[config.mk]
export PLATFORM = asap7
export DESIGN_NAME = ascii_decimal_tx
export DESIGN_NICKNAME = d
export VERILOG_FILES = /design/src/rtl/ascii_decimal_tx.sv
export SDC_FILE = /design/constraint.sdc
export NUM_CORES = 1
export LEC_CHECK = 0
export ABC_AREA = 1
export BUFFER_PORTS_ARGS = -buffer_cell BUFx4_ASAP7_75t_R
export CORE_UTILIZATION = 61
export CORNER = BC
export CTS_CLUSTER_SIZE = 14
export DETAILED_ROUTE_END_ITERATION = 6
export GPL_TIMING_DRIVEN = 0
export PLACE_DENSITY = 0.83
export SYNTH_ARGS = -nofsm -noshare
export SYNTH_HDL_FRONTEND = slang
export SYNTH_SLANG_ARGS = --single-unit
export TNS_END_PERCENT = 20
[constraint.sdc]
# times in ps, capacitances in fF
create_clock -name clk -period 240 [get_ports clk]
set_input_delay 48 -clock clk [delete_from_list [all_inputs] [get_ports clk]]
set_output_delay 48 -clock clk [all_outputs]
set_load 10 [all_outputs]
[src/rtl/ascii_decimal_tx.sv]
// ascii_decimal_tx
//   Converts one unsigned binary word into decimal ASCII text for the UART
//   transmitter. The conversion is sequential shift-add-3 (double-dabble).
//   Leading zeros are suppressed, although a lone '0' is always kept.
//   The digits are then sent MSD first over a valid/ready byte handshake.
//   An optional terminator byte follows the last digit.
//
// Ports
//   clk       system clock, rising edge
//   reset     synchronous, active-high; aborts any sequence in progress
//   start     request, honoured only while idle
//   value     unsigned word captured together with an accepted start
//   busy      high while a sequence is in progress (not in the done cycle)
//   tx_data   ASCII byte offered to the transmitter
//   tx_valid  tx_data is valid; held until the transmitter takes it
//   tx_ready  transmitter accepts the byte on this edge
//   done      one-cycle pulse after the final byte has been accepted
module ascii_decimal_tx #(
  parameter int         DATA_WIDTH = 32,
  parameter int         DIGITS     = 10,
  parameter bit         TERM_EN    = 1'b1,
  parameter logic [7:0] TERM_CHAR  = 8'd13
) (
  input  logic                  clk,
  input  logic                  reset,
  input  logic                  start,
  input  logic [DATA_WIDTH-1:0] value,
  output logic                  busy,
  output logic [7:0]            tx_data,
  output logic                  tx_valid,
  input  logic                  tx_ready,
  output logic                  done
);

  localparam int BCD_W = 4 * DIGITS;
  localparam int CNT_W = $clog2(DIGITS + 1);
  localparam int BIT_W = $clog2(DATA_WIDTH + 1);
  localparam logic [BIT_W-1:0] LAST_BIT   = BIT_W'(DATA_WIDTH - 1);
  localparam logic [CNT_W-1:0] DIGITS_CNT = CNT_W'(DIGITS);
  localparam logic [CNT_W-1:0] ONE_CNT    = CNT_W'(1);

  typedef enum logic [2:0] {
    S_IDLE,
    S_CONVERT,
    S_SKIP,
    S_SEND,
    S_TERM,
    S_DONE
  } state_t;

  state_t               state, state_nxt;
  logic [BCD_W-1:0]      bcd, bcd_nxt;
  logic [DATA_WIDTH-1:0] shreg, shreg_nxt;
  logic [CNT_W-1:0]      digit_cnt, digit_cnt_nxt;
  logic [BIT_W-1:0]      bit_cnt, bit_cnt_nxt;
  logic [7:0]            tx_data_nxt;
  logic                  xfer;

  // Add 3 to every BCD digit >= 5, so that the following left shift
  // carries correctly into the next decimal digit.
  function automatic logic [BCD_W-1:0] dabble_adjust(input logic [BCD_W-1:0] b);
    logic [BCD_W-1:0] r;
    for (int i = 0; i < DIGITS; i++) begin
      r[4*i +: 4] = (b[4*i +: 4] >= 4'd5) ? (b[4*i +: 4] + 4'd3) : b[4*i +: 4];
    end
    return r;
  endfunction

  function automatic logic [7:0] ascii_digit(input logic [3:0] nib);
    return 8'd48 + {4'd0, nib};
  endfunction

  // tx_valid is registered and is high exactly while in SEND/TERM.
  assign xfer = tx_valid && tx_ready;

  always_comb begin
    state_nxt     = state;
    bcd_nxt       = bcd;
    shreg_nxt     = shreg;
    digit_cnt_nxt = digit_cnt;
    bit_cnt_nxt   = bit_cnt;
    tx_data_nxt   = 8'd0;

    case (state)
      S_IDLE: begin
        if (start) begin
          shreg_nxt     = value;
          bcd_nxt       = '0;
          digit_cnt_nxt = DIGITS_CNT;
          bit_cnt_nxt   = '0;
          state_nxt     = S_CONVERT;
        end
      end
      S_CONVERT: begin
        {bcd_nxt, shreg_nxt} = {dabble_adjust(bcd), shreg} << 1;
        bit_cnt_nxt = bit_cnt + BIT_W'(1);
        if (bit_cnt == LAST_BIT) begin
          state_nxt = S_SKIP;
        end
      end
      S_SKIP: begin
        // Drop one leading zero per cycle, but keep at least one digit.
        if ((bcd[BCD_W-1 -: 4] == 4'd0) && (digit_cnt > ONE_CNT)) begin
          bcd_nxt       = bcd << 4;
          digit_cnt_nxt = digit_cnt - ONE_CNT;
        end else begin
          state_nxt = S_SEND;
        end
      end
      S_SEND: begin
        if (xfer) begin
          bcd_nxt       = bcd << 4;
          digit_cnt_nxt = digit_cnt - ONE_CNT;
          if (digit_cnt == ONE_CNT) begin
            state_nxt = TERM_EN ? S_TERM : S_DONE;
          end
        end
      end
      S_TERM: begin
        if (xfer) begin
          state_nxt = S_DONE;
        end
      end
      S_DONE: begin
        state_nxt = S_IDLE;
      end
      default: begin
        state_nxt = S_IDLE;
      end
    endcase

    // Outputs are registered from the next state, so the byte shown in SEND is
    // the top digit of the BCD register as it will stand after this edge.
    if (state_nxt == S_SEND) begin
      tx_data_nxt = ascii_digit(bcd_nxt[BCD_W-1 -: 4]);
    end else if (state_nxt == S_TERM) begin
      tx_data_nxt = TERM_CHAR;
    end
  end

  always_ff @(posedge clk) begin
    if (reset) begin
      state     <= S_IDLE;
      bcd       <= '0;
      shreg     <= '0;
      digit_cnt <= '0;
      bit_cnt   <= '0;
      busy      <= 1'b0;
      tx_valid  <= 1'b0;
      tx_data   <= 8'd0;
      done      <= 1'b0;
    end else begin
      state     <= state_nxt;
      bcd       <= bcd_nxt;
      shreg     <= shreg_nxt;
      digit_cnt <= digit_cnt_nxt;
      bit_cnt   <= bit_cnt_nxt;
      busy      <= (state_nxt == S_CONVERT) || (state_nxt == S_SKIP) ||
                   (state_nxt == S_SEND)    || (state_nxt == S_TERM);
      tx_valid  <= (state_nxt == S_SEND) || (state_nxt == S_TERM);
      tx_data   <= tx_data_nxt;
      done      <= (state_nxt == S_DONE);
    end
  end

endmodule
* Word-level counts from Yosys, hierarchy flattened
Cells that the tools add are included.
Word-level totals: output and inout bits 11, bits of input ports 36, word-level logic and storage cells 93, bits in registers 96
Operators by class: equal/unequal tests 14, reductions and logical operators 14, $lt $le $gt $ge 11, mux-type cells 31, $add $sub $neg 13
Operators by type and width (count):
- $pmux 40 s4 | 1
- $mux 40 | 3
- $pmux 32 s2 | 1
- $mux 4 | 13
- $ge 4x3->1 const B | 10
- $add 4x2->4 const B | 9
- $mux 32 | 1
- $mux 3 | 7
- $pmux 3 s5 | 1
- $eq 3x2->1 const B | 4
- $pmux 4 s3 | 1
- $pmux 6 s2 | 1
- $eq 3x3->1 const B | 3
- $reduce_and 4->1 | 2
- $add 6x4->7 const A | 1
- $mux 7 | 1
- $add 6x1->6 const B | 1
- $eq 3x1->1 const B | 2
- $eq 6x5->1 const B | 1
- $mux 6 | 1
- $ne 2x2->1 const B | 3
- $eq 4x1->1 const B | 1
- $gt 4x1->1 const B | 1
- $logic_not 4->1 | 1
- 9 further kinds | 13

* Longest topological paths before layout
Gate-level depths: netlist of the first run.
word-level depth 8, mapped depth 10, mapped depth without buffers 10

* Worst setup path after synthesis of the first run
No wires, ideal clock.
path type register to register, start register tx_valid, end register digit_cnt[2], buffers on the path 0, data required time 224.9 ps, data arrival time 196.4 ps, period minus slack after synthesis 211.5 ps, cell stages (with the launch flop) 9, slack 28.5 ps, library setup time 15.1 ps, path through DFFHQNx1 > INVx2 > NAND2x1 > INVx1 > OAI21x1 > NOR2x2 > NAND2x2 > AND2x2 > OA21x2
Between the ends: cells in the longest elaborated chain, start to end 3
RTL lines:
- start: declaration | line 30 | output logic tx_valid,
- start signal: assignment | line 160 | tx_valid <= (state_nxt == S_SEND) || (state_nxt == S_TERM);
- $logic_and 1x1->1 | line 74 | assign xfer = tx_valid && tx_ready;
- $ne 2x2->1 (no source line)
- $reduce_and 4->1 (no source line)
- end signal: assignment | line 156 | digit_cnt <= digit_cnt_nxt;
- end: declaration | line 54 | logic [CNT_W-1:0] digit_cnt, digit_cnt_nxt;
Every way passes these cells. A chain may end at the register's enable or synchronous reset.

* Worst setup path after layout of the first run
start register state[2], end register bcd[11]
Between the ends: cells in the longest elaborated chain, start to end 3, elaborated cells on any way between the ends 10, classes of those cells eq/ne: 6; mux: 1; reduce/logical: 3
RTL lines:
- start: declaration | line 51 | state_t state, state_nxt;
- start signal: assignment | line 153 | state <= state_nxt;
- $eq 3x2->1, or another cell as far along | line 84 | case (state)
- $reduce_bool 4->1 (no source line) or $ne 2x2->1 (tied branches)
- $reduce_and 4->1 (no source line)
- end signal: assignment | line 154 | bcd <= bcd_nxt;
- end: declaration | line 52 | logic [BCD_W-1:0] bcd, bcd_nxt;
Several ways; a longest one is shown, not always the timed one.

==> flow_metrics.env, run 1 <==
export IMPL_place_ws_ps=12.17
export IMPL_ios=47
export IMPL_synth_largest_area_cell="DFFHQNx1"
export IMPL_clk_latency_ps=52
export IMPL_multiInputGateArea_sq_um=43.80
export IMPL_synth_top_area_share_pct=33.85
export IMPL_viasPerCell=6.849
export IMPL_grt_setup_unrepaired="false"
export IMPL_ys_seq_area_share_pct=33.85
export IMPL_grt_overflow_total=0
export IMPL_fillers=640
export IMPL_whs_path_depth=2
export IMPL_gp_congestion=0.5519
export IMPL_cts_sink_count=93
export IMPL_clkTransAtPathRegs_ps=23
export IMPL_fmax_mhz=4314
export IMPL_maxSlewHeadroom_pct=74.38
export IMPL_core_sq_um=129.2
export IMPL_dieHeight_um=13.46
export IMPL_reg2reg_depth=9
export IMPL_final_setup_viol_count=0
export IMPL_grt_usage_pct=10.32
export IMPL_design_die_area_sq_um=181.2
export IMPL_ys_seq_elements=93
export IMPL_syn_area_sq_um=80.12
export IMPL_detail_route_antenna_nets=0
export IMPL_r2r_start="state[2]"
export IMPL_ys_warn_count=1
export IMPL_drcViolationCount=0
export IMPL_endpoint_kind="register"
export IMPL_holdCritStartpoint="reset"
export IMPL_fin_crit_sh_pct=96.60
export IMPL_routed_wirelength_um=1443
export IMPL_finalSetupTns_ps=0
export IMPL_cts_htree_levels=3
export IMPL_ff_latch_area_sq_um=27.15
export IMPL_syn_inst=675
export IMPL_grt_max_degree=18
export IMPL_start_util_pct=62.01
export IMPL_crit_arrival_ps=271
export IMPL_fin_skew_ps=4.749
export IMPL_powerDensity_nw_per_um2=14510
export IMPL_tightest_slew_ps=81.98
export IMPL_root_buffer="BUFx4"
export IMPL_wl_per_cell_um=1.762
export IMPL_worstPathRequired_ps=279
export IMPL_holdCritPathClass="input port to register"
export IMPL_p_leak_uw=0.05815
export IMPL_syn_avg_cell_area_sq_um=0.1187
export IMPL_r2r_end="bcd[11]"
export IMPL_hold_ws_ps=12.54
export IMPL_async_reset_ff_share_pct=0
export IMPL_critical_path_class="register to register"
export IMPL_cts_buffers=9
export IMPL_first_pass_iters=6
export IMPL_yosys_top_cells_area="DFFHQNx1 34%, AOI21x1 11%, NAND2x1 9.2%"
export IMPL_drv_slew=0
export IMPL_status="finished, final reports clean"
export IMPL_layout_commonest_cell="INVx1"
export IMPL_p_total_uw=1308
export IMPL_dieWidth_um=13.46
export IMPL_ys_types=33
export IMPL_drtIter0Drc=121
export IMPL_dpl_hpwl_um=1081
export IMPL_max_cap_violations=0
export IMPL_layout_nets=766
export IMPL_grt_first_pass_wirelength_um=2429
export IMPL_numPortBuffers=43
export IMPL_diodes=0
export IMPL_r2r_slack_ps=8
export IMPL_vdd_drop_max_v=0.005908
export IMPL_cts_buffer_depth=2
export IMPL_mostFrequentLayoutCells="117 x INVx1, 91 x DFFHQNx1, 84 x NAND2x1"
export IMPL_hold_violations=0
export IMPL_syn2layout_area_growth_pct=12.48
export IMPL_cts_tree="done"
export IMPL_layout_drive_gt1_share_pct=27.35
export IMPL_finalCriticalPeriod_ps=231.8
export IMPL_cp_max_fo=10
export IMPL_whs_endpoint="state[0]"
export IMPL_vias=5609
export IMPL_ys_flop_type="DFFHQNx1"
export IMPL_post_cts_setup_buffer_count=0
export IMPL_num_rows=42
export IMPL_cp_start_kind="register"
export IMPL_grt_pass1_vias=5425
export IMPL_setup_slack_ps=8.171
[critical path, cell delays in order (launching register included)]
cell and delay [ps]:
DFFHQNx2 54, INVx4 12, NOR2x1 23, NAND2x2 15, OAI21x1 28, NOR2x2 27
INVx6 17, BUFx12f 18, NAND2x1 9, AOI21x1 9
[synthesized netlist by cell type (3+ instances only)]
| library cell | instances |
|---|---|
| AND2x2 | 35 |
| INVx1 | 117 |
| NAND3x1 | 5 |
| BUFx2 | 33 |
| AO32x1 | 9 |
| OA211x2 | 10 |
| NAND2x1 | 84 |
| BUFx6f | 3 |
| OAI21x1 | 13 |
| AOI21x1 | 78 |
| NOR2x2 | 3 |
| AO221x1 | 8 |
| OA21x2 | 27 |
| OR2x2 | 10 |
| DFFHQNx1 | 93 |
| BUFx3 | 4 |
| NOR3x1 | 3 |
| OAI22x1 | 7 |
| NAND2x2 | 4 |
| NOR2x1 | 31 |
| AO22x1 | 30 |
| AND3x1 | 23 |
| XOR2x2 | 3 |
| AO21x1 | 30 |
[cell families (layout without fill, tap and decap cells)]
kind of cell	count (synthesis)	after routing	share of synthesized area [%]
AND/OR/NAND/NOR	201	201	23.29
buffers and inverters	163	222	11.43
AO/OA/AOI/OAI	214	214	30.77
flip-flops	93	93	33.85
XOR/XNOR	3	3	0.6005
other	1	2	0.05460
[state kept, by name, indices dropped and copies added, names as in the netlist]
name,flops
bcd,40
shreg,32
bit_cnt,6
tx_data,5
digit_cnt,4
state,3
busy,1
done,1
tx_valid,1
[cell type report]
class / instances / share of cell area, %
flip-flops and latches: 93 / 30.12
plain buffers: 42 / 4.126
clock buffers: 12 / 2.475
tie cells: 2 / 0.09707
multi-input cells: 418 / 48.60
inverters: 121 / 6.035
repair buffers: 43 / 4.870
clock inverters: 4 / 0.9545
well taps: 84 / 2.718
[worst max-delay path by stage]
| stage | startpoint | end | slack (ps) | cells after the start |
|---|---|---|---|---|
| 3_3_place_gp | tx_ready | bcd[10] | 12 | 9 |
| 6_report | state[2] | bcd[11] | 8 | 9 |
| 4_1_cts | state[2] | bcd[11] | 6 | 9 |
| 5_1_grt | state[2] | bcd[11] | 0.2 | 9 |
| 2_1_floorplan | tx_valid | digit_cnt[2] | 29 | 8 |
| 3_5_place_dp | state[2] | digit_cnt[2] | 12 | 8 |
[repair_timing]
action                                  4_1_cts  5_1_grt
gates resized for setup                       0        2
hold buffers                                  0        0
endpoints found under the setup margin        0       20
[power by group]
group	internal [uW]	leakage [uW]	total [uW]	switching [uW]
combinational	84.6	0.0404	192	107
clock	271	0.00241	502	231
sequential	606	0.0153	614	7.89
total	962	0.0581	1310	346
[metrics by stage]
step | instance area (sq um) | instances | util (%)
after CTS | 90.09 | 819 | 69.72
after global routing | 90.12 | 819 | 69.75
final | 90.12 | 819 | 69.75
after floorplan | 80.16 | 676 | -
after detailed placement | 87.00 | 803 | 67.33
after global placement | 87.00 | 803 | 67.33
[layer usage]
layer | wire length (um) | global-route usage, %
M3 | 735 | 21.76
M4 | 98 | 1.819
M7 | 0 | 0
M5 | 42 | 3.086
M6 | 0 | 0
M2 | 567 | 23.31
Note: power is estimated with default switching activity, not from simulation.
==> run 2, diff against run 1 <==
--- a/config.mk
+++ b/config.mk
@@ -6,13 +6,13 @@
 export NUM_CORES = 1
 export LEC_CHECK = 0
 export ABC_AREA = 1
+export ABC_CLOCK_PERIOD_IN_PS = 240
 export BUFFER_PORTS_ARGS = -buffer_cell BUFx4_ASAP7_75t_R
-export CORE_UTILIZATION = 61
+export CORE_UTILIZATION = 40
 export CORNER = BC
 export CTS_CLUSTER_SIZE = 14
 export DETAILED_ROUTE_END_ITERATION = 6
 export GPL_TIMING_DRIVEN = 0
-export PLACE_DENSITY = 0.83
 export SYNTH_ARGS = -nofsm -noshare
 export SYNTH_HDL_FRONTEND = slang
 export SYNTH_SLANG_ARGS = --single-unit
==> run 2 against run 1 <==
Total power decreased by 11%. Register-to-register slack about the same. Critical path depth unchanged. Highest routed layer unchanged.
==> flow_metrics.env, run 2 (synthesis gave the netlist of run 1 again) <==
export IMPL_maxSlewHeadroom_pct=72.95
export IMPL_swShare_pct=30.78
export IMPL_cp_slowest_cell="DFFHQNx2"
export IMPL_internal_power_uw=809.4
export IMPL_wl_per_cell_um=1.822
export IMPL_r2r_start="state[2]"
export IMPL_root_buffer="BUFx4"
export IMPL_routed_wirelength_um=1529
export IMPL_clkTransAtPathRegs_ps=24
export IMPL_vias=5517
export IMPL_grt_pass1_vias=5312
export IMPL_largestRegisters="bcd (40), shreg (32), bit_cnt (6)"
export IMPL_finalSetupTns_ps=0
export IMPL_switching_power_uw=360.0
export IMPL_gp_congestion=0.5392
export IMPL_stdcell_count=839
export IMPL_whs_path_depth=2
export IMPL_cts_buffers=9
export IMPL_drtIter0Drc=54
export IMPL_dpl_hpwl_um=1145
export IMPL_design_die_area_sq_um=260.9
export IMPL_numPortBuffers=43
export IMPL_mostFrequentLayoutCells="117 x INVx1, 92 x DFFHQNx1, 84 x NAND2x1"
export IMPL_grt_first_pass_wirelength_um=2477
export IMPL_pwr_share_seq_pct=52.5
export IMPL_grt_usage_pct=7.264
export IMPL_whs_endpoint="state[0]"
export IMPL_syn2layout_area_growth_pct=12.01
export IMPL_fin_crit_sh_pct=96.23
export IMPL_top_layer="M5"
export IMPL_p_clk_share_pct=31.0
export IMPL_cp_num_buf_inv=3
export IMPL_critPathMaxStageDelay_ps=54
export IMPL_detail_route_antenna_nets=0
export IMPL_drv_slew=0
export IMPL_crit_arrival_ps=270
export IMPL_reg2reg_depth=9
export IMPL_r2r_end="bcd[10]"
export IMPL_placed_area_sq_um=87.58
export IMPL_cts_htree_levels=3
export IMPL_start_util_pct=40.49
export IMPL_r2r_slack_ps=9
export IMPL_clk_latency_ps=51
export IMPL_post_cts_setup_buffer_count=0
export IMPL_num_rows=52
export IMPL_cts_tree="done"
export IMPL_fin_skew_ps=4.185
export IMPL_top_register="bcd"
export IMPL_wl_m3_um=758
export IMPL_p_leak_uw=0.05707
export IMPL_cts_sink_count=93
export IMPL_vdd_drop_max_v=0.004002
export IMPL_cp_max_fo=10
export IMPL_m2_length_um=646
export IMPL_grt_overflow_total=0
export IMPL_dieHeight_um=16.15
export IMPL_fmax_mhz=4330
export IMPL_grt_setup_unrepaired="false"
export IMPL_critical_path_class="register to register"
export IMPL_place_inst=823
export IMPL_dieWidth_um=16.15
export IMPL_powerDensity_nw_per_um2=13030
export IMPL_largest_reg_flops=40
export IMPL_hold_violations=0
export IMPL_max_cap_violations=0
export IMPL_grt_max_degree=19
export IMPL_first_pass_iters=4
export IMPL_layout_nets=766
export IMPL_layout_commonest_cell="INVx1"
export IMPL_worstPathRequired_ps=279
export IMPL_ios=47
export IMPL_endpoint_kind="register"
export IMPL_tightest_slew_ps=86.57
export IMPL_layout_drive_gt1_share_pct=27.21
export IMPL_cp_start_kind="register"
export IMPL_viasPerCell=6.576
export IMPL_combPwrFrac_pct=16.5
export IMPL_m4_length_um=80
export IMPL_holdCritStartpoint="reset"
export IMPL_finalCriticalPeriod_ps=231.0
export IMPL_critPathTopFamily="simple AND/OR/NAND/NOR gates"
export IMPL_diodes=0
export IMPL_critical_path_cell_chain="INVx4, NOR2x1, NAND2x2, OAI21x1, NOR2x2, INVx6, BUFx12f, NAND2x1, AOI21x1"
export IMPL_drcViolationCount=0
export IMPL_final_setup_viol_count=0
export IMPL_final_cell_area_sq_um=89.74
export IMPL_core_sq_um=197.9
export IMPL_holdCritPathClass="input port to register"
export IMPL_cts_buffer_depth=2
export IMPL_status="finished, final reports clean"
==> run 2: power groups by stage <==
stage                     Sequential, uW  Clock [uW]  Combinational (uW)
after floorplan                      637           0                 151
after global placement               637           0                 192
after detailed placement             638           0                 193
after CTS                            614         371                 193
after global routing                 615         388                 202
final                                614         363                 193
==> run 2: area by class of cell <==
class,instances,area [sq um]
Buffer,42,3.732
Clock buffer,9,0.9185
Clock inverter,7,1.210
Fill cell,1031,108.1
Inverter,121,5.438
Multi-Input combinational cell,418,43.80
Sequential cell,93,27.13
Tap cell,104,3.033
Tie cell,2,0.08748
Timing Repair Buffer,43,4.389
==> run 2: repair_timing <==
action / CTS / global route
setup endpoints to repair: 0 / 20
gates resized for setup: 0 / 2
hold buffers: 0 / 0
==> run 2: layer usage <==
| metal | GRT usage [%] | vias to the layer above |
|---|---|---|
| M7 | 0 | - |
| M6 | 0 | 0 |
| M5 | 2.265 | 0 |
| M4 | 1.494 | 42 |
| M3 | 14.78 | 202 |
| M2 | 16.74 | 2969 |
| M1 | - | 2304 |
==> run 2: how the worst max path moves through the flow <==
stage / from / to / slack, ps / cells after the start
finish: state[2] / bcd[10] / 9 / 9
global route: state[2] / bcd[23] / 0.5 / 9
CTS: state[2] / bcd[10] / 6 / 9
detailed placement: tx_ready / bcd[10] / 11 / 9
global placement: tx_ready / bcd[6] / 10 / 9
floorplan: tx_valid / digit_cnt[2] / 29 / 8
==> run 2: stage by stage <==
step	total power [uW]	utilization, %	hold WS, ps	worst slack (ps)
finish	1169	45.35	11.95	9.041
CTS	1178	45.34	10.30	6.154
floorplan	787.9	-	44.37	28.51
global route	1205	45.35	9.258	0.4590
global placement	829.5	44.26	45.35	9.821
detailed placement	830.3	44.26	45.53	11.00
==> run 2: worst reg2reg max path, stage delays in order, from the launching register on <==
cell      delay, ps
DFFHQNx2         54
INVx4            12
NOR2x1           23
NAND2x2          15
OAI21x1          29
NOR2x2           28
INVx6            18
BUFx12f          21
NAND2x1          10
AOI21x1           8
==> run 3, diff against run 2 <==
--- a/config.mk
+++ b/config.mk
@@ -5,7 +5,6 @@
 export SDC_FILE = /design/constraint.sdc
 export NUM_CORES = 1
 export LEC_CHECK = 0
-export ABC_AREA = 1
 export ABC_CLOCK_PERIOD_IN_PS = 240
 export BUFFER_PORTS_ARGS = -buffer_cell BUFx4_ASAP7_75t_R
 export CORE_UTILIZATION = 40
==> run 3 against run 2 <==
Hold slack improved by 16 ps. Die area fell by 3.4%. Area after synthesis fell by 3.8%. Final area fell by 3.4%. Sequential cell count did not move. Global-route usage rose by 0.47 points. Worst setup slack improved by 4.9 ps. First-iteration DRC count rose by 72%. Critical endpoint is now bcd[27].
==> flow_metrics.env, run 3 <==
export IMPL_largest_reg_flops=40
export IMPL_drv_slew=0
export IMPL_first_pass_iters=5
export IMPL_ys_types=34
export IMPL_grt_setup_unrepaired="false"
export IMPL_combPwrFrac_pct=21.3
export IMPL_p_clk_share_pct=29.4
export IMPL_grt_usage_pct=7.731
export IMPL_cts_sink_count=93
export IMPL_cp_max_fo=10
export IMPL_ctsHoldBuffers=0
export IMPL_ff_latch_area_sq_um=27.12
export IMPL_wl_m3_um=722
export IMPL_finalSetupTns_ps=0
export IMPL_yosys_area_share_xor_xnor_pct=2.081
export IMPL_hold_ws_ps=28.26
export IMPL_vdd_drop_max_v=0.004193
export IMPL_syn2layout_area_growth_pct=12.49
export IMPL_grt_busiest_layer="M2"
export IMPL_dieWidth_um=15.88
export IMPL_async_reset_ff_share_pct=0
export IMPL_largestRegisters="bcd (40), shreg (32), bit_cnt (6)"
export IMPL_drtIter0Drc=93
export IMPL_ys_flop_type="DFFHQNx1"
export IMPL_vias=5444
export IMPL_synth_compound_area_share_pct=35.69
export IMPL_crit_arrival_ps=261
export IMPL_grt_first_pass_wirelength_um=2489
export IMPL_final_setup_viol_count=0
export IMPL_p_leak_uw=0.05146
export IMPL_endpoint_kind="register"
export IMPL_synthAdderAreaFrac_pct=0
export IMPL_tightest_slew_ps=50.79
export IMPL_swShare_pct=29.23
export IMPL_fmax_mhz=4424
export IMPL_routed_wirelength_um=1543
export IMPL_wl_per_cell_um=2.063
export IMPL_fin_crit_sh_pct=94.18
export IMPL_root_buffer="BUFx4"
export IMPL_cts_htree_levels=3
export IMPL_switching_power_uw=387.2
export IMPL_pwr_share_seq_pct=49.2
export IMPL_powerDensity_nw_per_um2=15280
export IMPL_m2_usage_pct=19.25
export IMPL_dieHeight_um=15.88
export IMPL_holdCritPathClass="input port to register"
export IMPL_cts_buffer_depth=2
export IMPL_yosys_area_share_simple_pct=17.81
export IMPL_num_rows=51
export IMPL_worstPathRequired_ps=275
export IMPL_grt_pass1_vias=5113
export IMPL_ys_seq_area_share_pct=35.19
export IMPL_cp_start_kind="register"
export IMPL_status="finished, final reports clean"
export IMPL_gp_congestion=0.5555
export IMPL_cts_buffers=9
export IMPL_layout_nets=677
export IMPL_yosysMostFrequentCell="DFFHQNx1"
export IMPL_viasPerCell=7.278
export IMPL_ios=47
export IMPL_hold_violations=0
export IMPL_grt_overflow_total=0
export IMPL_post_cts_resized=0
export IMPL_critical_path_class="register to register"
export IMPL_stdcell_count=748
export IMPL_multiInputGateArea_sq_um=42.82
export IMPL_internal_power_uw=937.3
export IMPL_ys_warn_count=1
export IMPL_cts_tree="done"
export IMPL_post_cts_setup_buffer_count=0
export IMPL_max_cap_violations=0
export IMPL_core_sq_um=190.4
export IMPL_detail_route_antenna_nets=0
export IMPL_maxSlewHeadroom_pct=84.13
export IMPL_fillers=968
export IMPL_synth_largest_area_cell="DFFHQNx1"
export IMPL_grtUsagem3_pct=14.63
export IMPL_yosys_top_cells_area="DFFHQNx1 35%, AOI211x1 7.5%, OA211x2 6.4%"
export IMPL_layout_commonest_cell="DFFHQNx1"
export IMPL_design_die_area_sq_um=252.1
export IMPL_drcViolationCount=0
export IMPL_diodes=0
export IMPL_place_inst=732
export IMPL_yosys_top_cells_count="93 x DFFHQNx1, 55 x NAND2x1, 49 x INVx1"
export IMPL_mostFrequentLayoutCells="93 x DFFHQNx1, 55 x NAND2x1, 53 x BUFx4"
export IMPL_synth_comb_area_leader="compound AO/OA/AOI/OAI gates"
export IMPL_dpl_hpwl_um=1136
export IMPL_synth_top_area_share_pct=35.19
export IMPL_fin_skew_ps=4.059
export IMPL_syn_inst=585
export IMPL_ys_seq_elements=93
export IMPL_finalCriticalPeriod_ps=226.0
export IMPL_grt_max_degree=16
export IMPL_top_register="bcd"
export IMPL_clk_latency_ps=50
export IMPL_m2_length_um=687
export IMPL_syn_avg_cell_area_sq_um=0.1317
export IMPL_m4_length_um=96
export IMPL_layout_drive_gt1_share_pct=38.08
export IMPL_grtUsagem4_pct=1.743
export IMPL_syn_area_sq_um=77.06
export IMPL_clkTransAtPathRegs_ps=22
export IMPL_start_util_pct=40.48
export IMPL_numPortBuffers=44
-- run 3: cell count changes in the layout (fill, tap and decap cells not counted), moves of 12 or more --
cell,before,now
AND2x2,35,7
AO21x1,30,45
AO22x1,30,0
AOI211x1,1,33
AOI21x1,78,19
BUFx2,32,48
INVx1,117,49
NAND2x1,84,55
OA211x2,10,42
OA222x2,0,20
OR3x1,0,12
-- run 3: power by group through the flow --
stage / clock network, uW / registers (uW) / logic (uW)
after global routing: 411 / 654 / 296
after global placement: 0 / 675 / 280
final: 390 / 652 / 283
after detailed placement: 0 / 675 / 283
after floorplan: 0 / 672 / 234
after CTS: 396 / 652 / 284
-- run 3: final cells by class --
cell class                      instances  area share, %
Tap cell                              102          3.431
Multi-Input combinational cell        380          49.40
Buffer                                 60          5.551
Tie cell                                2         0.1009
Timing Repair Buffer                   44          5.181
Clock buffer                           13          1.867
Sequential cell                        93          31.29
Inverter                               51          2.607
Clock inverter                          3         0.5719
-- run 3: layer usage --
metal / vias to the layer above / share of wire, %
M6: 0 / 0
M7: - / 0
M3: 235 / 47
M5: 0 / 2.4
M2: 2980 / 45
M4: 40 / 6.2
M1: 2189 / -
-- run 3: worst max-delay path: stages, from the launching register on --
cell      delay [ps]
DFFHQNx1          57
INVx2             22
AND3x1            26
NAND2x1           20
AND2x4            25
BUFx4f            19
OA211x2           30
AOI211x1          10
-- run 3: through the flow --
stage               instance area, sq um  power [uW]  util (%)  setup WS (ps)
global route                       86.68        1361     45.53          8.109
global placement                   84.56       955.6     44.42          20.35
finish                             86.68        1325     45.53          13.97
detailed placement                 84.56       958.2     44.42          18.66
floorplan                          77.10       906.3         -          28.14
CTS                                86.68        1332     45.53          16.21
-- run 3: worst paths after layout --
path,slack (ps),end,cells past startpoint,from
worst min-delay path,28,shreg[0],3,value[0]
worst min register to register,38,shreg[2],1,shreg[1]
worst max register to register,14,bcd[27],7,state[1]
worst max-delay path,14,bcd[27],7,state[1]
-- run 3: cell families (layout without fill, tap and decap cells) --
kind of cell,after synthesis,in the layout
compound gates,220,220
simple gates,150,150
buf+inv,111,171
flops,93,93
xor+xnor,10,10
other cells,1,2
